--- src/rtl/rf_arb_pkg.sv ---
// Shared defaults and types for the register-file write-port arbiter.
package rf_arb_pkg;

  localparam int W    = 8;
  localparam int D    = 3;
  localparam int NREQ = 3;
  localparam logic [(2**D)-1:0] RO_MASK = 8'b0011_0010;

  typedef logic [$clog2(NREQ)-1:0] req_idx_t;
  typedef logic [D-1:0]            rf_addr_t;

endpackage

--- src/rtl/rr_arbiter.sv ---
// Combinational round-robin grant: first valid requester at or after ptr, wrapping.
module rr_arbiter
  import rf_arb_pkg::*;
#(
  parameter int NREQ = rf_arb_pkg::NREQ,
  parameter int IW   = $clog2(NREQ)
) (
  input  logic [NREQ-1:0] valid,
  input  logic [IW-1:0]   ptr,
  output logic [NREQ-1:0] grant,
  output logic [IW-1:0]   idx,
  output logic            any
);

  // Offset k is tried before k+1, so the lowest rotation distance from ptr wins.
  always_comb begin
    grant = '0;
    idx   = '0;
    any   = 1'b0;
    for (int k = 0; k < NREQ; k++) begin
      for (int i = 0; i < NREQ; i++) begin
        if (!any && valid[i] && (((int'(ptr) + k) % NREQ) == i)) begin
          any      = 1'b1;
          grant[i] = 1'b1;
          idx      = IW'(i);
        end
      end
    end
  end

endmodule

--- src/rtl/rf_write_arbiter.sv ---
// Round-robin sharing of the register file write port with a one-entry output
// stage, write protection of constant registers and a pending-write mask.
module rf_write_arbiter
  import rf_arb_pkg::*;
#(
  parameter int                  W       = rf_arb_pkg::W,
  parameter int                  D       = rf_arb_pkg::D,
  parameter int                  NREQ    = rf_arb_pkg::NREQ,
  parameter logic [(2**D)-1:0]   RO_MASK = rf_arb_pkg::RO_MASK
) (
  input  logic                    Clk,
  input  logic                    Reset,
  input  logic [NREQ-1:0]         ReqValid,
  input  logic [NREQ*D-1:0]       ReqAddr,
  input  logic [NREQ*W-1:0]       ReqData,
  output logic [NREQ-1:0]         ReqReady,
  input  logic                    Hold,
  output logic                    WriteEn,
  output logic [D-1:0]            Waddr,
  output logic [W-1:0]            DataIn,
  output logic [(2**D)-1:0]       PendMask,
  output logic [$clog2(NREQ)-1:0] GrantIdx,
  output logic                    RoErr
);

  localparam int IW = $clog2(NREQ);

  logic          out_valid;
  logic [D-1:0]  out_addr;
  logic [W-1:0]  out_data;
  logic [IW-1:0] out_idx;
  logic [IW-1:0] rr_ptr;

  logic [NREQ-1:0] grant;
  logic [IW-1:0]   gidx;
  logic            any;
  logic            acc;
  logic            hs;
  logic            ro;
  logic [IW-1:0]   next_ptr;

  logic [D-1:0] addr_arr [NREQ];
  logic [W-1:0] data_arr [NREQ];

  for (genvar i = 0; i < NREQ; i++) begin : g_unpack
    assign addr_arr[i] = ReqAddr[i*D +: D];
    assign data_arr[i] = ReqData[i*W +: W];
  end

  rr_arbiter #(.NREQ(NREQ), .IW(IW)) u_rr (
    .valid (ReqValid),
    .ptr   (rr_ptr),
    .grant (grant),
    .idx   (gidx),
    .any   (any)
  );

  // A new write may enter whenever the stage is empty or drains this cycle.
  assign acc      = Reset & (!out_valid | !Hold);
  assign ReqReady = acc ? grant : '0;
  assign hs       = acc & any;
  assign ro       = RO_MASK[addr_arr[gidx]];
  assign next_ptr = (gidx == IW'(NREQ - 1)) ? '0 : gidx + 1'b1;

  always_ff @(posedge Clk) begin
    if (!Reset) begin
      out_valid <= 1'b0;
      out_addr  <= '0;
      out_data  <= '0;
      out_idx   <= '0;
      rr_ptr    <= '0;
      RoErr     <= 1'b0;
    end else begin
      RoErr <= 1'b0;
      if (hs) begin
        rr_ptr <= next_ptr;
        // Protected targets are consumed from the requester but never reach the RF.
        if (ro) begin
          out_valid <= 1'b0;
          RoErr     <= 1'b1;
        end else begin
          out_valid <= 1'b1;
          out_addr  <= addr_arr[gidx];
          out_data  <= data_arr[gidx];
          out_idx   <= gidx;
        end
      end else if (!Hold) begin
        out_valid <= 1'b0;
      end
    end
  end

  always_comb begin
    PendMask           = '0;
    PendMask[out_addr] = out_valid;
  end

  assign WriteEn  = out_valid & !Hold;
  assign Waddr    = out_addr;
  assign DataIn   = out_data;
  assign GrantIdx = out_idx;

endmodule

--- config.mk ---
export PLATFORM = asap7
export DESIGN_NAME = rf_write_arbiter
export DESIGN_NICKNAME = d
export VERILOG_FILES = /design/src/rtl/rf_arb_pkg.sv /design/src/rtl/rr_arbiter.sv /design/src/rtl/rf_write_arbiter.sv
export SDC_FILE = /design/constraint.sdc
export NUM_CORES = 1
export LEC_CHECK = 0
export BUFFER_PORTS_ARGS = -buffer_cell BUFx4_ASAP7_75t_R
export CORE_UTILIZATION = 35
export CORNER = TC
export DETAILED_ROUTE_END_ITERATION = 8
export PLACE_DENSITY = 0.7
export RECOVER_POWER = 100
export SKIP_LAST_GASP = 1
export SLEW_MARGIN = 20
export SYNTH_ARGS = -nofsm -noshare
export SYNTH_HDL_FRONTEND = slang
export SYNTH_SLANG_ARGS = --single-unit
--- constraint.sdc ---
# times in ps, capacitances in fF
create_clock -name Clk -period 415 [get_ports Clk]
set_input_delay 0 -clock Clk [delete_from_list [all_inputs] [get_ports Clk]]
set_output_delay 0 -clock Clk [all_outputs]
set_load 2 [all_outputs]
==> results.md, run 1 <==
* Outcome: finished clean
* DP Wirelength at 410 microns
* Reg2reg setup slack at 62 ps
* TritonCTS buffer count at 3
* Largest net degree at the start of global routing at 18
* Maxcap violations at 0
* Setup Skew at 4.07 ps
* CP startpoint: rr_ptr[0]
* ANT cells at 0
* Synth cell count leaders: 24 x INVx1, 22 x AND2x2, 20 x OA211x2, 18 x AND3x1, 17 x DFFHQNx1
* Clk pin slew, worst setup/hold paths at 31 ps
* Final setup vio count at 0
* CTS max path bufs at 2
* Nature of the critical path startpoint: flop
* Post-synth top flop: DFFHQNx1
* GR Util M2 at 13.3%
* Async SR Flop Fraction at 0%
* M4 Track Usage GR at 2.67%
* Clk sinks at 17
* # fillers at 346
* Cell Rows at 29
* Power per cell area at 6240 nW/um^2
* Register area at 4.96 sq um
* Worst setup EP type: flop
* Fmax at 2830 MHz
* Clk Latency, worst-skew pair at 45 ps
* Worst Max-Slew Pin Slew at 104 ps
* Drt wl/cell at 1.64 microns
* Post-Synthesis Cell Area at 22.2 sq um
* Synth Instances at 188
* CTS tree: built
* DRC at 0
* Hold Crit Depth at 3
* RR Endpoint: DataIn[3]
* Pleak at 27.3 nW
* Die Width at 9.97 microns
* Vias in the first global route at 1835
* Starting Density at 35.7%
* Vias per inst at 6.30
* Total grt overflow at 0
* Vias post-DR at 1897
* 1st-pass router iterations at 4
* Max transition margin at 67.5%
* Worst reg2reg path startpoint: rr_ptr[0]
* WP data arrival at 386 ps
* Total Nets Final at 283
* Gr usage total at 6.13%
* Drt total wl at 494 microns
* Tot Pwr at 0.184 mW
* Yosys warnings at 1
* Critical path required time at 448 ps
* Core area at 62.2 sq um
* Tcrit/Tclk final at 85.0%
* Setup CP Type: flop to flop
* GR peak layer: M2
* Routed Antenna Nets at 0
* Min Tclk post-route at 353 ps
* Multi-input logic area at 14.7 sq um
* Clk root buf: BUFx2
* Share of cells above drive strength 1 at 54.7%
* RSZ-0062 raised after global routing: false
* CP max FO at 14
* Fin. Hold Viols at 0
* Die area at 99.3 sq um
* Layout area overhead at 32.9%
* M3 Track Usage GR at 11.6%
* VDD IR max at 1.30 mV
* Setup TNS Final at 0 ps
* Hold WS at 5.69 ps
* Placer Congestion at 0.527
* Number of buffers added on ports at 64
* Syn Area/Cell at 0.118 sq um
* Hold path start: ReqData[18]
* Syn nets at 227
* Leading area contributor after synthesis: DFFHQNx1
* #FFs+latches synth at 17
* Sequential element share of the synthesized area at 22.3%
* Synth area leaders: DFFHQNx1 22%, OA211x2 11%, AND2x2 8.7%, AO211x2 8.4%, AND3x1 7.1%
* Post-synth top area share at 22.3%
* Post-CTS Resized at 0
* H-tree levels at 1
* Worst Hold Class: input port to flop
* First-pass GRT wire length at 803 microns
* Slew Viols, Final at 0
* Chip height at 9.97 microns
* Count leader, synth: INVx1
* Post-synth cell types at 26
* Iteration-0 DRC Markers at 43
* R2R cell count at 6
* Hold EP: DataIn[2]
* # IOs at 65
==> what timing repair did <==
item,CTS,global route
hold buffers,2,0
hold endpoints to repair,4,0
setup buffers,0,0
==> sequential cells by signal (all words and copies together), names as in the netlist <==
name / flops
Waddr: 3
GrantIdx: 2
RoErr: 1
rr_ptr: 2
out_valid: 1
DataIn: 8
==> layout by cell type, fill, tap and decap left out <==
cell,instances
AND2x2,22
AND3x1,18
AND4x1,2
AO211x2,8
AO21x1,8
AO221x1,8
AO31x2,1
AO32x1,2
AOI211x1,3
AOI21x1,8
AOI22x1,2
BUFx2,6
BUFx3,1
BUFx4,64
DFFHQNx1,17
INVx1,25
NAND2x1,6
NOR2x1,3
OA211x2,20
OA21x2,9
OAI21x1,2
OAI22x1,1
OR2x2,2
OR3x1,3
OR4x1,2
==> where the power goes <==
part	internal [mW]	switching [mW]	total, mW	leakage (nW)
sequential	0.0619	0.00507	0.0670	3.83
clock	0.00984	0.0153	0.0252	0.273
combinational	0.0506	0.0414	0.0921	23.2
==> through the flow <==
step / area, sq um / std cells / util [%] / setup WS, ps
after floorplan: 22.2 / 188 / - / 108
after global placement: 29.1 / 295 / 46.8 / 79.1
after detailed placement: 29.1 / 295 / 46.8 / 72.1
after CTS: 29.5 / 301 / 47.5 / 71.4
after global routing: 29.5 / 301 / 47.5 / 47.0
final: 29.5 / 301 / 47.5 / 62.3
==> kinds of logic (layout without fill, tap and decap cells) <==
family | after synthesis | after routing | synth area share (%)
simple gates | 58 | 58 | 23.1
buf+inv | 41 | 96 | 11.4
compound gates | 72 | 72 | 43.1
flops | 17 | 17 | 22.3
==> metal layers <==
| layer | vias up | part of all wire (%) | wire (microns) |
|---|---|---|---|
| M1 | 788 | - | - |
| M2 | 949 | 38 | 190 |
| M3 | 126 | 44 | 218 |
| M4 | 34 | 11 | 56 |
| M5 | 0 | 5.7 | 28 |
| M6 | 0 | 0 | 0 |
| M7 | - | 0 | 0 |
==> worst max-delay path, cell delays in order, from the launching register on <==
cell      delay [ps]
DFFHQNx1          77
INVx1             34
AND3x1            43
OAI21x1           44
AOI211x1          44
AO31x2            58
AO211x2           38
==> worst max path at each step <==
stage / endpoint / slack (ps) / depth (start not counted)
final: DataIn[3] / 62 / 6
after CTS: DataIn[3] / 71 / 6
after global placement: DataIn[7] / 79 / 6
after detailed placement: DataIn[3] / 72 / 6
after global routing: DataIn[5] / 47 / 6
after floorplan: DataIn[0] / 108 / 6
==> layout make-up <==
type,instances,share of cell area [%]
repair buffers,67,22.9
inverters,25,3.71
well taps,58,5.73
clock buffers,4,0.988
multi-input cells,130,49.9
flip-flops and latches,17,16.8
(Power assumes the default switching activity.)
==> run 2: changes to the inputs <==
clock period = 350 ps   (was 415 ps; I/O delays follow)
==> run 2 against run 1 <==
Net effect: clock power grew 17%; clock skew is essentially flat; count of clock-buffer cells in the layout is the same; highest routed layer unchanged.
==> results.md, run 2 (synthesis gave the netlist of run 1 again) <==
* Critical path required time at 383 ps
* RR Endpoint: DataIn[1]
* ANT cells at 0
* Vias post-DR at 1896
* CTS max path bufs at 2
* Final setup vio count at 0
* Outcome: finished clean
* CP peak stage delay at 77 ps
* TritonCTS buffer count at 3
* Worst Max-Slew Pin Slew at 90.1 ps
* Fmax at 3070 MHz
* RSZ-0062 raised after global routing: false
* Routed Antenna Nets at 0
* # IOs at 65
* Post-CTS Resized at 0
* Setup TNS Final at 0 ps
* Worst reg2reg path startpoint: rr_ptr[0]
* Drt total wl at 488 microns
* Max transition margin at 71.9%
* Maxcap violations at 0
* Hold EP: DataIn[6]
* Placed cell areas at 29.5 sq um
* CP delay by family, top: compound AO/OA/AOI/OAI gates
* Tot Pwr at 0.220 mW
* Fin. Hold Viols at 0
* Clk sinks at 17
* # fillers at 353
* Placer Congestion at 0.508
* DP Wirelength at 410 microns
* Drt wl/cell at 1.59 microns
* Hold Crit Depth at 3
* Clk root buf: BUFx2
* Setup Skew at 4.03 ps
* Slew Viols, Final at 0
* M3 wire len at 215 microns
* CP Buf/Inv Count at 1
* Setup bufs post-CTS at 0
* Iteration-0 DRC Markers at 33
* Starting Density at 35.7%
* H-tree levels at 1
* Tcrit/Tclk final at 93.1%
* Die Width at 9.97 microns
* Hold_buf cts at 2
* Min Tclk post-route at 326 ps
* Total grt overflow at 0
* Clk pin slew, worst setup/hold paths at 31 ps
* VDD IR max at 1.48 mV
* CTS tree: built
* Layout area overhead at 34.8%
* Chip height at 9.97 microns
* Max reg flops at 8
* Slowest CP cell: DFFHQNx1
* Most frequent cells in the layout: 64 x BUFx4, 25 x INVx1, 22 x AND2x2
* Clk Latency, worst-skew pair at 45 ps
* Core area at 62.2 sq um
* Total Nets Final at 288
* M2 WL at 181 microns
* Gr usage total at 6.06%
* Worst setup EP type: flop
* DRC at 0
* 1st-pass router iterations at 3
* Final core occ at 48.2%
* CP max FO at 13
* Nature of the critical path startpoint: flop
* Cell Rows at 29
* Reg2reg setup slack at 24 ps
* Number of buffers added on ports at 64
* Vias in the first global route at 1876
* Routed M4 length at 58 microns
* First-pass GRT wire length at 788 microns
* Worst Hold Class: input port to flop
* Commonest non-fill, non-tap cell in the layout: BUFx4
* Hold path start: ReqData[22]
* Setup CP Type: flop to flop
* Die area at 99.3 sq um
* Post-route cell area at 29.9 sq um
* R2R cell count at 6
* Vias per inst at 6.20
* CP Cell Sequence: INVx1, AND3x1, OAI21x1, AOI21x1, OA211x2, AO211x2
* Pleak at 27.9 nW
* WP data arrival at 359 ps
* Largest net degree at the start of global routing at 18
* Power per cell area at 7350 nW/um^2
* Share of cells above drive strength 1 at 55.6%
run 2: changes by cell type in the layout (fill, tap and decap cells not counted), sizes merged:
cell  delta
BUF      +5
run 2: layout make-up:
class	instances	area [sq um]	area share, %
clock buffer	4	0.292	0.974
inverter	25	1.09	3.65
multi-input combinational	130	14.7	49.1
sequential	17	4.96	16.6
tap	58	1.69	5.65
timing repair buffer	72	7.19	24.0
run 2: metal layers:
metal	part of all wire, %	global-route usage [%]
M6	0	0
M7	0	0
M3	44	11.3
M5	6.6	2.91
M2	37	12.8
M4	12	2.67
run 2: stage by stage:
step | setup slack, ps | instances | hold slack (ps)
final | 24.1 | 306 | 5.46
after global routing | 8.30 | 306 | 3.46
after CTS | 23.2 | 306 | 4.55
after detailed placement | 23.7 | 300 | 48.7
after global placement | 30.3 | 300 | 48.2
after floorplan | 42.7 | 188 | 10.1
run 2: worst max-delay path by stage:
stage / from / cells past startpoint / end / slack [ps]
4_1_cts: rr_ptr[0] / 6 / DataIn[0] / 23
5_1_grt: rr_ptr[0] / 6 / DataIn[1] / 8
6_report: rr_ptr[0] / 6 / DataIn[1] / 24
3_3_place_gp: rr_ptr[0] / 6 / DataIn[7] / 30
3_5_place_dp: rr_ptr[0] / 6 / DataIn[0] / 24
2_1_floorplan: rr_ptr[1] / 6 / DataIn[0] / 43
run 2: where the power goes:
group / total, mW / switching [mW] / internal (mW)
combinational: 0.111 / 0.0495 / 0.0616
clock: 0.0296 / 0.0179 / 0.0117
sequential: 0.0792 / 0.00577 / 0.0734
total: 0.220 / 0.0732 / 0.147
run 2: worst reg2reg max path, stage delays in order (launching register included):
cell	delay, ps
DFFHQNx1	77
INVx1	36
AND3x1	44
OAI21x1	33
AOI21x1	54
OA211x2	46
AO211x2	24
==> run 3: changes to the inputs <==
CAP_MARGIN = 20   (was default)
CTS_BUF_LIST = BUFx16f_ASAP7_75t_R   (was default)
MAX_ROUTING_LAYER = M5   (was default)
==> run 3 against run 2 <==
Net effect: register-to-register slack gained 5 ps; hold slack gained 4.2 ps; clock skew shrank 2.1 ps; sequential share of layout area shrank 0.32 points; combinational power is essentially flat; non-clock buffer count shrank 2; cell count shrank 0.65%; first-iteration DRC count grew 30%; count of clock-buffer cells in the layout shrank 1.
==> results.md, run 3 (synthesis gave the netlist of run 1 again) <==
* Slew Viols, Final at 0
* Final setup vio count at 0
* Critical path required time at 372 ps
* Clk root buf: BUFx16f
* Iteration-0 DRC Markers at 43
* Post-route cell area at 30.5 sq um
* DRC at 0
* Max reg flops at 8
* 1st-pass router iterations at 4
* Placer Congestion at 0.540
* Fmax at 3110 MHz
* Max transition margin at 71.9%
* DP Wirelength at 415 microns
* Total grt overflow at 0
* Vias per inst at 6.24
* Die Width at 9.97 microns
* Vias post-DR at 1898
* Cell Rows at 29
* Fin. Hold Viols at 0
* ANT cells at 0
* Drt total wl at 493 microns
* Clk Latency, worst-skew pair at 36 ps
* Worst setup EP type: flop
* Starting Density at 35.7%
* Largest net degree at the start of global routing at 18
* Tcrit/Tclk final at 91.8%
* Layout area overhead at 37.4%
* Share of cells above drive strength 1 at 55.3%
* Top sig layer: M5
* Power per cell area at 9040 nW/um^2
* Reg2reg setup slack at 29 ps
* H-tree levels at 1
* Routed Antenna Nets at 0
* Commonest non-fill, non-tap cell in the layout: BUFx4
* Clk sinks at 17
* Die area at 99.3 sq um
* Hold_buf cts at 0
* Setup bufs post-CTS at 0
* CP max FO at 9
* Placed cell areas at 29.5 sq um
* # IOs at 65
* Total Nets Final at 286
* Most frequent cells in the layout: 64 x BUFx4, 25 x INVx1, 22 x AND2x2
* Number of buffers added on ports at 64
* RSZ-0062 raised after global routing: false
* Outcome: finished clean
* Drt wl/cell at 1.62 microns
* Pleak at 29.1 nW
* CTS max path bufs at 2
* TritonCTS buffer count at 3
* M3 wire len at 217 microns
* Min Tclk post-route at 321 ps
* CTS tree: built
* Vias in the first global route at 1872
* WP data arrival at 343 ps
* Worst Max-Slew Pin Slew at 89.9 ps
* Setup Skew at 1.94 ps
* Core area at 62.2 sq um
* Post-CTS Resized at 0
* M2 WL at 199 microns
* Gr usage total at 7.81%
* Clk pin slew, worst setup/hold paths at 10 ps
* First-pass GRT wire length at 779 microns
* Chip height at 9.97 microns
* Maxcap violations at 0
* Setup CP Type: flop to flop
* Hold WS at 9.70 ps
* VDD IR max at 3.77 mV
* Routed M4 length at 40 microns
* Setup TNS Final at 0 ps
* Nature of the critical path startpoint: flop
* Worst Hold Class: input port to flop
## run 3: path summary, 6_finish.rpt
| check | start | end | cells after the start |
|---|---|---|---|
| hold reg to reg | Waddr[0] | Waddr[0] | 1 |
| hold / removal | Reset | rr_ptr[1] | 2 |
| setup reg to reg | rr_ptr[0] | DataIn[0] | 6 |
| setup / recovery | rr_ptr[0] | DataIn[0] | 6 |
## run 3: layout make-up
type / instances / area, sq um
fillers: 346 / 31.6
multi-input cells: 130 / 14.7
repair buffers: 70 / 7.04
flip-flops and latches: 17 / 4.96
well taps: 58 / 1.69
inverters: 25 / 1.09
clock buffers: 3 / 0.962
clock inverters: 1 / 0.0583
## run 3: power by group
group | internal, mW | switching, mW
Clock | 0.0600 | 0.0245
Sequential | 0.0747 | 0.00573
Combinational | 0.0613 | 0.0497
## run 3: critical path: stages, from the launching register on
cell and delay, ps:
DFFHQNx1 71, AO21x1 37, AO221x1 44, OA211x2 45, AOI211x1 22, AO31x2 49, AO211x2 38
## run 3: metrics by stage
step	std cells	setup slack [ps]	total power, mW	utilization (%)
floorplan	188	42.7	0.159	-
global placement	300	30.4	0.193	47.5
detailed placement	300	22.7	0.194	47.5
CTS	304	26.3	0.277	49.1
global route	304	17.6	0.284	49.1
finish	304	28.8	0.276	49.1
## run 3: per-layer routing
metal	global-route usage, %	vias to the layer above
M7	-	-
M4	1.60	32
M1	-	794
M3	11.6	116
M6	-	0
M5	2.87	0
M2	13.2	956
